===== config.mk =====
export PLATFORM = asap7
export DESIGN_NAME = pc_link_fifo
export DESIGN_NICKNAME = d
export VERILOG_FILES = /design/src/rtl/pc_link_fifo.sv
export SDC_FILE = /design/constraint.sdc
export NUM_CORES = 1
export LEC_CHECK = 0
export BUFFER_PORTS_ARGS = -buffer_cell BUFx3_ASAP7_75t_R
export CAP_MARGIN = 0
export CORE_MARGIN = 1
export CORE_UTILIZATION = 62
export CORNER = BC
export CTS_CLUSTER_DIAMETER = 25
export CTS_CLUSTER_SIZE = 8
export DETAILED_ROUTE_END_ITERATION = 10
export GPL_TIMING_DRIVEN = 0
export PLACE_DENSITY = 0.8
export SLEW_MARGIN = 20
export SYNTH_ARGS = -nofsm -noshare
export SYNTH_HDL_FRONTEND = slang
export SYNTH_SLANG_ARGS = --single-unit

===== constraint.sdc =====
# times in ps, capacitances in fF
create_clock -name clk -period 320 [get_ports clk]
set_clock_uncertainty 5 [all_clocks]
set_input_delay 16 -clock clk [delete_from_list [all_inputs] [get_ports clk]]
set_output_delay 16 -clock clk [all_outputs]
set_load 1 [all_outputs]

===== src/rtl/pc_link_fifo.sv =====
// pc_link_fifo: DEPTH-entry buffered rts/cts four-phase link from the trace/JTAG datapath to the host PC.
// Optional macro OVERFLOW_MARKER_EN: enqueue a {MARKER_TAG, drop count} word once space frees after drops.
module pc_link_fifo #(
  parameter int unsigned DATA_WIDTH     = 16,
  parameter int unsigned DEPTH          = 16,
  parameter int unsigned ADDR_WIDTH     = 4,
  parameter int unsigned SYNC_STAGES    = 2,
  parameter int unsigned DROP_CNT_WIDTH = 16,
  parameter logic [3:0]  MARKER_TAG     = 4'hF
) (
  input  logic                      clk,
  input  logic                      reset,
  input  logic                      enable,
  input  logic                      flush,
  input  logic                      wr_valid,
  input  logic [DATA_WIDTH-1:0]     wr_data,
  output logic                      wr_ready,
  output logic [DATA_WIDTH-1:0]     pc_data,
  output logic                      rts,
  input  logic                      cts,
  output logic [ADDR_WIDTH:0]       level,
  output logic                      overflow,
  output logic [DROP_CNT_WIDTH-1:0] drop_count
);

  localparam int unsigned         PAY_W    = DATA_WIDTH - 4;
  localparam int unsigned         WIDE_W   = (PAY_W > DROP_CNT_WIDTH) ? PAY_W : DROP_CNT_WIDTH;
  localparam logic [ADDR_WIDTH:0] LVL_FULL = (ADDR_WIDTH+1)'(DEPTH);

  typedef enum logic [1:0] {IDLE, PRESENT, WAIT_LOW} state_t;

  state_t                    r_state;
  state_t                    w_state_nxt;
  logic [DATA_WIDTH-1:0]     r_mem [DEPTH];
  logic [ADDR_WIDTH-1:0]     r_wr_ptr;
  logic [ADDR_WIDTH-1:0]     r_rd_ptr;
  logic [ADDR_WIDTH:0]       r_level;
  logic                      r_full;
  logic                      r_rts;
  logic [DATA_WIDTH-1:0]     r_pc_data;
  logic                      r_overflow;
  logic [DROP_CNT_WIDTH-1:0] r_drop_count;
  logic [SYNC_STAGES-1:0]    r_cts_sync;

  logic                      w_cts_s;
  logic                      w_load;
  logic                      w_pop;
  logic                      w_marker;
  logic                      w_wr_ok;
  logic                      w_drop;
  logic                      w_push;
  logic [DATA_WIDTH-1:0]     w_push_data;
  logic [ADDR_WIDTH:0]       w_level_nxt;
  logic [DROP_CNT_WIDTH-1:0] w_dc_base;
  logic [DROP_CNT_WIDTH-1:0] w_dc_nxt;
  logic [WIDE_W-1:0]         w_dc_wide;
  logic [PAY_W-1:0]          w_payload;
  logic [DATA_WIDTH-1:0]     w_marker_word;

  assign w_cts_s = r_cts_sync[SYNC_STAGES-1];

  always_comb begin
    w_state_nxt = r_state;
    w_load      = 1'b0;
    w_pop       = 1'b0;
    case (r_state)
      IDLE: begin
        if (enable && (r_level != '0) && !w_cts_s) begin
          w_load      = 1'b1;
          w_state_nxt = PRESENT;
        end
      end
      PRESENT: begin
        if (w_cts_s) begin
          w_pop       = 1'b1;
          w_state_nxt = WAIT_LOW;
        end
      end
      WAIT_LOW: begin
        if (!w_cts_s) w_state_nxt = IDLE;
      end
      default: w_state_nxt = IDLE;
    endcase
    // flush aborts any handshake; a PC still holding cts must release it first
    if (flush) begin
      w_load      = 1'b0;
      w_pop       = 1'b0;
      w_state_nxt = w_cts_s ? WAIT_LOW : IDLE;
    end
  end

  always_comb begin
    w_dc_wide = WIDE_W'(r_drop_count);
    if ((w_dc_wide >> PAY_W) != '0) w_payload = '1;
    else                            w_payload = w_dc_wide[PAY_W-1:0];
    w_marker_word = {MARKER_TAG, w_payload};
  end

`ifdef OVERFLOW_MARKER_EN
  assign w_marker = (r_drop_count != '0) && !r_full && !w_load && !flush;
`else
  assign w_marker = 1'b0;
`endif

  // wr_ready is forced low for the whole time reset is held
  assign wr_ready    = reset && !r_full && !w_marker;
  assign w_wr_ok     = wr_valid && wr_ready && !flush;
  assign w_drop      = wr_valid && !wr_ready && !flush;
  assign w_push      = w_wr_ok || w_marker;
  assign w_push_data = w_marker ? w_marker_word : wr_data;
  assign w_level_nxt = r_level + (ADDR_WIDTH+1)'(w_push) - (ADDR_WIDTH+1)'(w_pop);

  always_comb begin
    w_dc_base = w_marker ? '0 : r_drop_count;
    w_dc_nxt  = w_dc_base;
    if (w_drop && (w_dc_base != '1)) w_dc_nxt = w_dc_base + DROP_CNT_WIDTH'(1);
  end

  always_ff @(posedge clk) begin
    if (w_push) r_mem[r_wr_ptr] <= w_push_data;
  end

  always_ff @(posedge clk or negedge reset) begin
    if (!reset) begin
      r_wr_ptr     <= '0;
      r_rd_ptr     <= '0;
      r_level      <= '0;
      r_full       <= 1'b0;
      r_rts        <= 1'b0;
      r_pc_data    <= '0;
      r_overflow   <= 1'b0;
      r_drop_count <= '0;
    end else if (flush) begin
      r_wr_ptr     <= '0;
      r_rd_ptr     <= '0;
      r_level      <= '0;
      r_full       <= 1'b0;
      r_rts        <= 1'b0;
      r_overflow   <= 1'b0;
      r_drop_count <= '0;
    end else begin
      if (w_push) r_wr_ptr <= r_wr_ptr + ADDR_WIDTH'(1);
      if (w_pop)  r_rd_ptr <= r_rd_ptr + ADDR_WIDTH'(1);
      r_level      <= w_level_nxt;
      r_full       <= (w_level_nxt == LVL_FULL);
      r_drop_count <= w_dc_nxt;
      if (w_drop) r_overflow <= 1'b1;
      if (w_load) begin
        r_pc_data <= r_mem[r_rd_ptr];
        r_rts     <= 1'b1;
      end else if (w_pop) begin
        r_rts     <= 1'b0;
      end
    end
  end

  always_ff @(posedge clk or negedge reset) begin
    if (!reset) r_state <= IDLE;
    else        r_state <= w_state_nxt;
  end

  always_ff @(posedge clk or negedge reset) begin
    if (!reset) r_cts_sync <= '0;
    else        r_cts_sync <= {r_cts_sync[SYNC_STAGES-2:0], cts};
  end

  assign pc_data    = r_pc_data;
  assign rts        = r_rts;
  assign level      = r_level;
  assign overflow   = r_overflow;
  assign drop_count = r_drop_count;

endmodule


==> impl_metrics.toml, run 1 <==
[logic_synthesis]
synth-xor-area-share_pct = 0.774
postSynthCellCount = 1534
synth_area_per_cell_um2 = 0.135
ys_types = 41
synthAdderAreaFrac_pct = 0.0984
netlist_area_um2 = 207
synth-seq-area-share_pct = 45.5
synth-compound-area-share_pct = 25.9
synth_comb_area_leader = "compound AO/OA/AOI/OAI gates"
synth_warnings = 1
ys_ff_latch = 308
synth_simple_gate_area_share_pct = 21.5

[final_layout]
fin_util_pct = 71.2
antenna_cells = 0
final_cell_mix = "AO21x1 (281), DFFHQNx1 (256), BUFx2 (202)"
layout-drive-gt1-share_pct = 37.0
final_common_cell = "AO21x1"
fill_cells = 1714
final_cells = 1937
area_delta_synth_final_pct = 13.3
nNetsFinal = 1809
fin_area_um2 = 235

[routing]
totalWireLength_um = 5370
drc = 0
vias = 15389
wl_per_cell_um = 2.77
drt_iter0_drc = 458
antenna_left = 0
drtPass1Iterations = 4
via_per_inst = 7.94

[clocking]
cts_resized = 0
root_buffer = "BUFx4"
cts.clk_slew.worst_paths_ps = 11
htreeDepth = 2
cts.sinks = 308
cts_made_buffers = 44
clk_latency_ps = 74
cts.path.max_buffers = 3
cts_hold_buf = 95
cts_tree = "built"
cts_setup_buffers = 0

[global_route]
grt_first_pass_wirelength_um = 7810
grt_usage_pct = 15.6
overflow = 0
grt_max_degree = 53
grt_pass1_vias = 13719

[flow_run]
cap_violations = 0

[setup_path]
criticalPathCategory = "flip-flop to flip-flop"
start_kind = "flip-flop"
cp_data_arrival_time_ps = 356
worstPathRequired_ps = 376
critPathCaptureType = "flip-flop"
path_max_fanout = 3

[power]
ir_drop_mv = 4.36
leakagePower_uw = 0.156
powerDensity_nw_per_um2 = 14700

[place]
place_area_um2 = 219
placed_cells = 1779
portBuffers = 60
routabilityCongestion = 0.633
dp_hpwl_um = 3650

[sta]
tightest_slew_ps = 199
fmax_mhz = 3320
max-slew-margin-rel_pct = 37.9
finalSetupViolCount = 0
fin_crit_sh_pct = 94.0
rsz0062_at_grt = "false"
hold_viol = 0
drv_slew = 0
min_period_ps = 301

[outcome]
status = "finished, final reports clean"

[die]
core_um2 = 330
die_w_um = 20.3
placementRows = 67
dieArea_um2 = 412
io_pins = 62
die_h_um = 20.3
start_util_pct = 62.8

[hold_path]
hold_class = "primary input to flip-flop"
metal layers:
layer  part of all wire (%)  track usage, %  vias up  wire [um]
M1                        -               -     5608          -
M2                       32            34.0     8359       1720
M3                       50            33.4     1245       2680
M4                       15            5.01      171        796
M5                      3.2            3.25        6        172
M6                        0               0        0          0
M7                        0               0        -          0
critical path, cell delays in order, from the launching register on:
cell	delay (ps)
DFFASRHQNx1	54
AND3x1	31
OR4x1	25
OA21x2	22
NOR2x1	10
FAx1	30
AND4x1	28
AO21x1	13
XNOR2x2	21
AND2x2	15
AND5x1	30
registers in the layout (all words and copies together) (netlist names):
register    count
rts             1
pc_data        16
r_rd_ptr        4
r_mem         256
r_wr_ptr        4
drop_count     16
r_state         2
overflow        1
level           5
r_full          1
r_cts_sync      2
per-stage QoR:
step	setup WS, ps	TNS, ps	power (uW)	hold slack [ps]
6_report	19.1	0	3460	3.21
5_1_grt	10.8	0	3520	0.336
4_1_cts	21.4	0	3440	0.306
3_5_place_dp	-10.5	-10.5	2220	11.2
3_3_place_gp	-8.55	-8.55	2220	11.2
2_1_floorplan	34.6	0	2080	-5.90
cell type report:
cell class,count,area [um2],share of cell area [%]
plain buffers,124,10.0,4.27
repair buffers,155,12.2,5.18
tie cells,52,2.27,0.968
flip-flops and latches,308,94.4,40.2
clock inverters,1,0.0729,0.0310
inverters,65,2.86,1.22
well taps,134,3.91,1.66
multi-input cells,1036,100,42.6
clock buffers,62,9.21,3.92
synth_stat cells, drive strengths merged:
cell type  instances  area, um2
BUF              124       10.0
AO221             44       6.42
AO21             290       25.5
NAND2            126       11.0
XOR2               2      0.321
OA22               1      0.146
DFFHQN           256       74.6
AND5               2      0.233
OA31               1      0.219
OR3               20       1.81
DFFASRHQN         52       19.7
AOI221             1      0.204
AO31               1      0.233
OA211             18       2.10
OR5                1      0.131
NAND3              2      0.452
OAI22             16       2.33
OAI21             10       1.17
NOR2             171       15.0
OR2               19       1.66
AOI22              4      0.583
AND3              14       1.57
INV               65       2.86
AOI21             13       1.52
OA21             127       13.0
OR4               10       1.02
FA                 1      0.204
XNOR2              8       1.28
AOI211             2      0.350
TIEHI              1     0.0437
AND4               3      0.306
AND2             129       11.3
final timing paths:
kind / slack, ps / start / end / depth (start not counted)
worst max register to register: 19 / r_full$_DFF_PN0_ / r_full$_DFF_PN0_ / 10
worst min-delay path: 3 / wr_data[2] / r_mem[8][2]$_DFFE_PP_ / 5
worst min register to register: 27 / r_cts_sync[0]$_DFF_PN0_ / r_cts_sync[1]$_DFF_PN0_ / 1
worst max-delay path: 19 / r_full$_DFF_PN0_ / r_full$_DFF_PN0_ / 10
max in group asynchronous: 239 / reset / pc_data[8]$_DFFE_PN0P_ / 5
min in group asynchronous: 16 / reset / drop_count[11]$_DFFE_PN0P_ / 5
logic make-up (layout without fill, tap and decap cells):
family / count (synthesis) / count (layout)
other cells: 1 / 52
buf+inv: 189 / 407
fa+ha+maj: 1 / 1
flops: 308 / 308
xor+xnor: 10 / 10
simple gates: 497 / 497
compound gates: 528 / 528
report_power, final:
part | internal, uW | switching [uW] | leakage [uW]
clock network | 716 | 526 | 0.00778
logic | 317 | 215 | 0.110
registers | 1580 | 103 | 0.0385
total | 2610 | 844 | 0.156
(Power assumes the default switching activity.)
==> inputs of run 2 (changes only) <==
Settings changed: CORE_UTILIZATION 62 to 67, PLACE_DENSITY 0.8 to 0.86.
Clock period 320 ps to 380 ps, I/O delays scaled along.
==> run 2 against run 1 <==
  * Die area shrank 6.7%
  * Clock power shrank 18%
  * Largest cell class unchanged
  * Setup slack gained 57 ps
  * Flip-flop and latch count is the same
==> impl_metrics.toml, run 2 (synthesis gave the netlist of run 1 again) <==
[place]
dp_hpwl_um = 3590
portBuffers = 60
routabilityCongestion = 0.635

[global_route]
grt_util_m3_pct = 35.7
grt_usage_pct = 16.8
grt_max_degree = 53
grt_pass1_vias = 13804
grt_first_pass_wirelength_um = 7890
grt.m2_usage_pct = 35.4
grt.busiest_layer = "M3"
overflow = 0
m4_usage_pct = 6.16

[final_layout]
nNetsFinal = 1798
antenna_cells = 0
layout-drive-gt1-share_pct = 36.6
final_cell_mix = "AO21x1 (281), DFFHQNx1 (256), BUFx2 (189)"
largest_reg_flops = 256
fin_util_pct = 77.0
fill_cells = 1444
area_delta_synth_final_pct = 12.6
top_register = "r_mem"
final_common_cell = "AO21x1"

[die]
die_w_um = 19.6
dieArea_um2 = 384
io_pins = 62
die_h_um = 19.6
core_um2 = 303
start_util_pct = 68.4
placementRows = 64

[routing]
vias = 15561
via_per_inst = 8.12
drc = 0
drtPass1Iterations = 7
totalWireLength_um = 5430
wl_per_cell_um = 2.83
antenna_left = 0
drt_iter0_drc = 498

[sta]
fmax_mhz = 3290
max-slew-margin-rel_pct = 34.3
min_period_ps = 304
finalSetupViolCount = 0
tightest_slew_ps = 210
drv_slew = 0
rsz0062_at_grt = "false"
hold_viol = 0
fin_crit_sh_pct = 80.0
tns_ps = 0

[setup_path]
worstPathRequired_ps = 435
crit_end = "r_full$_DFF_PN0_"
reg2reg_slack_ps = 76
r2r_start = "r_full$_DFF_PN0_"
cp_data_arrival_time_ps = 359
start_kind = "flip-flop"
critPathCaptureType = "flip-flop"
startpoint = "r_full$_DFF_PN0_"
r2r-end = "r_full$_DFF_PN0_"
criticalPathCategory = "flip-flop to flip-flop"
path_max_fanout = 3
rr_worst_depth = 10

[clocking]
clk_latency_ps = 74
cts_resized = 0
cts_setup_buffers = 0
cts_tree = "built"
cts.sinks = 308
root_buffer = "BUFx4"
cts.path.max_buffers = 3
cts_made_buffers = 44
htreeDepth = 2
cts.clk_slew.worst_paths_ps = 11

[power]
leakagePower_uw = 0.155
ir_drop_mv = 3.81
powerDensity_nw_per_um2 = 12400

[flow_run]
cap_violations = 0

[hold_path]
hold_start = "wr_data[6]"
hold_class = "primary input to flip-flop"

[outcome]
status = "finished, final reports clean"
run 2: cell count changes in the layout (fill, tap and decap cells not counted), sizes merged:
cell,delta
BUF,-15
INV,+1
run 2: final cells by class:
cell class                 instances  area [um2]  share of cell area, %
timing repair buffer             144        11.4                   4.87
inverter                          65        2.86                   1.22
clock inverter                     2       0.146                 0.0624
tie                               52        2.27                  0.974
multi-input combinational       1036         100                   42.8
tap                              128        3.73                   1.60
sequential                       308        94.4                   40.4
clock buffer                      58        8.72                   3.73
buffer                           124        10.0                   4.30
run 2: critical path: stages, from the launching register on:
cell	delay [ps]
DFFASRHQNx1	55
AND3x1	31
OR4x1	24
OA21x2	21
NOR2x1	10
FAx1	31
AND4x1	30
AO21x1	14
XNOR2x2	21
AND2x2	15
AND5x1	30
run 2: worst min path at each step:
| stage | to | depth (start not counted) |
|---|---|---|
| after floorplan | drop_count[0]$_DFFE_PN0P_ | 0 |
| after global placement | r_cts_sync[0]$_DFF_PN0_ | 1 |
| after detailed placement | r_cts_sync[0]$_DFF_PN0_ | 1 |
| after CTS | r_rd_ptr[2]$_DFFE_PN0P_ | 6 |
| after global routing | r_mem[0][6]$_DFFE_PP_ | 5 |
| final | r_mem[0][6]$_DFFE_PP_ | 5 |
run 2: routing by layer:
| metal | part of all wire [%] | wire length [um] |
|---|---|---|
| M7 | 0 | 0 |
| M6 | 0.59 | 32 |
| M5 | 3.7 | 201 |
| M4 | 16 | 866 |
| M3 | 50 | 2720 |
| M2 | 30 | 1610 |
run 2: where the power goes:
| part | internal [uW] | switching (uW) |
|---|---|---|
| Clock | 575 | 443 |
| Sequential | 1330 | 88.3 |
| Combinational | 272 | 187 |
run 2: what timing repair did:
item	in CTS	in global routing
hold buffers	82	2
endpoints found under the setup margin	0	0
hold endpoints to repair	323	2
run 2: through the flow:
step	setup slack, ps	hold slack (ps)	cell area [um2]	power, uW	std cells
2_1_floorplan	94.6	-2.90	210	1750	1585
3_3_place_gp	43.0	14.2	219	1860	1773
3_5_place_dp	40.5	14.2	219	1870	1773
4_1_cts	82.6	1.07	233	2880	1915
5_1_grt	72.6	1.19	234	2950	1917
6_report	76.1	2.76	234	2900	1917
==> inputs of run 3 (changes only) <==
Settings changed: ABC_AREA from default to 1, CORE_UTILIZATION 67 to 62, PLACE_DENSITY 0.86 to 0.8.
Clock period 380 ps to 305 ps, I/O delays scaled along.
==> run 3 against run 2 <==
  * Power is 25% higher
  * Routed wire length is 5.8% lower
  * Critical endpoint unchanged
  * Die area is 11% higher
  * Register-to-register slack worse by 52 ps
  * Synthesized cell count is 7.9% higher
  * Maximum frequency is 8.0% higher
  * Clock power is 25% higher
  * Via count hardly changed
  * Clock-buffer cell count is 2 higher
  * Final cell count is 5.6% higher
==> impl_metrics.toml, run 3 <==
[outcome]
status = "finished, final reports clean"

[sta]
drv_slew = 0
min_period_ps = 281
rsz0062_at_grt = "false"
fin_crit_sh_pct = 92.2
hold_viol = 0
fmax_mhz = 3560
final.setup.worst_slack_ps = 23.7
tightest_slew_ps = 187
finalSetupViolCount = 0
max-slew-margin-rel_pct = 41.7

[clocking]
cts_made_buffers = 44
cts.sinks = 308
clk_latency_ps = 74
cts.path.max_buffers = 3
cts_resized = 0
cts_tree = "built"
cts.clk_slew.worst_paths_ps = 12
htreeDepth = 2
root_buffer = "BUFx4"

[global_route]
grt_max_degree = 53
grt_pass1_vias = 13261
grt_first_pass_wirelength_um = 7620
grt_usage_pct = 14.3
overflow = 0

[logic_synthesis]
yosysMostFrequentCell = "DFFHQNx1"
synth-seq-area-share_pct = 44.0
netlist_area_um2 = 214
synth_ff_type = "DFFHQNx1"
synth_commonest_cells = "DFFHQNx1 (256), AO21x1 (241), NAND2x1 (234), OA21x2 (205), INVx1 (176)"
synth.top_cells.by_area = "DFFHQNx1 (35%), AO21x1 (9.8%), OA21x2 (9.8%)"
synth_top_area_share_pct = 34.8
postSynthCellCount = 1655
ys_types = 37
synth_warnings = 1
yosysTopAreaCell = "DFFHQNx1"
ys_ff_latch = 308
async_flop_share_pct = 16.9
synth_area_per_cell_um2 = 0.130

[final_layout]
fill_cells = 1776
antenna_cells = 0
layout-drive-gt1-share_pct = 30.5
final_cells = 2025
top_register = "r_mem"
largest_reg_flops = 256
final_cell_mix = "DFFHQNx1 (256), AO21x1 (241), NAND2x1 (234)"
fin_util_pct = 70.4
final_common_cell = "DFFHQNx1"
area_delta_synth_final_pct = 11.6
nNetsFinal = 1896

[die]
die_w_um = 20.6
core_um2 = 340
dieArea_um2 = 424
placementRows = 68
io_pins = 62
start_util_pct = 63.1
die_h_um = 20.6

[place]
routabilityCongestion = 0.650
portBuffers = 54
placed_cells = 1896
dp_hpwl_um = 3670
pre_cts_ws_ps = -8.05

[power]
clockPowerShare_pct = 35.2
power_frac_comb_pct = 16.9
internal_power_uw = 2710
p_sw_share_pct = 25.1
leakagePower_uw = 0.158
ir_drop_mv = 4.68
seqPwrFrac_pct = 47.9
power_switching_uw = 907
powerDensity_nw_per_um2 = 15100

[setup_path]
path_max_fanout = 5
path_buf_inv = 1
cp_top_family = "simple AND/OR/NAND/NOR gates"
start_kind = "flip-flop"
reg2reg_slack_ps = 24
path_cells = "NAND2x1 > NOR2x1 > NAND2x1 > XOR2x2 > NOR2x1 > FAx1 > INVx1 > AND4x1 > NOR2x1 > OAI21x1 > AOI21x1 > NAND3x1 > NOR3x1"
cp_data_arrival_time_ps = 335
cpMaxStageDelayCell = "DFFASRHQNx1"
cp_slowest_stage_delay_ps = 55
crit_top_cell = "NOR2x1"
worstPathRequired_ps = 358
critPathCaptureType = "flip-flop"
criticalPathCategory = "flip-flop to flip-flop"

[routing]
drc = 0
via_per_inst = 7.68
drt_iter0_drc = 290
wl_per_cell_um = 2.53
antenna_left = 0
vias = 15558
drtPass1Iterations = 4
totalWireLength_um = 5120

[flow_run]
cap_violations = 0

[hold_path]
hold_class = "primary input to flip-flop"
-- run 3: per-layer routing --
metal  wire length, um  vias up  GRT usage (%)  part of all wire (%)
M1                   -     5745              -                     -
M2                1870     8420           36.6                    37
M6                   4        0              0                 0.078
M7                   0        -              0                     0
M3                2300     1268           26.8                    45
M4                 834      123           4.54                    16
M5                 106        2           2.25                   2.1
-- run 3: path summary, 6_finish.rpt --
path / to / cells past startpoint / from
worst max-delay path: r_full$_DFF_PN0_ / 13 / r_state[1]$_DFFE_PN0P_
worst min-delay path: r_mem[3][8]$_DFFE_PP_ / 5 / wr_data[8]
worst max register to register: r_full$_DFF_PN0_ / 13 / r_state[1]$_DFFE_PN0P_
worst min register to register: r_cts_sync[1]$_DFF_PN0_ / 1 / r_cts_sync[0]$_DFF_PN0_
max in group asynchronous: level[3]$_DFF_PN0_ / 4 / reset
min in group asynchronous: drop_count[5]$_DFFE_PN0P_ / 4 / reset
-- run 3: worst reg2reg max path, stage by stage (launching register included) --
cell,delay (ps)
DFFASRHQNx1,55
NAND2x1,22
NOR2x1,14
NAND2x1,18
XOR2x2,32
NOR2x1,11
FAx1,19
INVx1,17
AND4x1,16
NOR2x1,12
OAI21x1,10
AOI21x1,15
NAND3x1,11
NOR3x1,11
-- run 3: kinds of logic after synthesis --
group / count (synthesis) / share of synthesized area, %
AO/OA/AOI/OAI: 583 / 27.7
AND/OR/NAND/NOR: 453 / 19.3
XOR/XNOR: 12 / 0.897
other: 1 / 0.0204
adder cells (fa/ha/maj): 1 / 0.0952
flip-flops: 308 / 44.0
buffers and inverters: 297 / 7.96
-- run 3: power by group through the flow --
stage / sequential [uW] / combinational [uW] / clock, uW
after detailed placement: 1780 / 579 / 0
after CTS: 1730 / 608 / 1270
after floorplan: 1770 / 442 / 0
after global placement: 1770 / 576 / 0
final: 1730 / 609 / 1270
after global routing: 1740 / 635 / 1320
-- run 3: timing repair --
item / in CTS / in global routing
endpoints found under the hold margin: 287 / 1
hold buffers: 66 / 1
setup buffers: 0 / 0
-- run 3: metrics by stage --
stage	total power, uW	area [um2]	setup TNS, ps	hold slack, ps
floorplan	2210	217	0	-6.65
detailed placement	2350	225	-8.05	10.5
finish	3620	239	0	2.12
global placement	2350	225	-7.78	10.5
global route	3690	239	0	0.766
CTS	3610	239	0	0.413
-- run 3: layout make-up --
class                           count  area (um2)  share of cell area, %
Multi-Input combinational cell   1049         103                   43.0
Timing Repair Buffer              121        9.61                   4.02
Sequential cell                   308        94.4                   39.4
Inverter                          181        7.99                   3.34
Clock inverter                      2       0.146                 0.0609
Tap cell                          136        3.97                   1.66
Buffer                            116        9.08                   3.80
Tie cell                           52        2.27                  0.951
Clock buffer                       60        8.86                   3.70
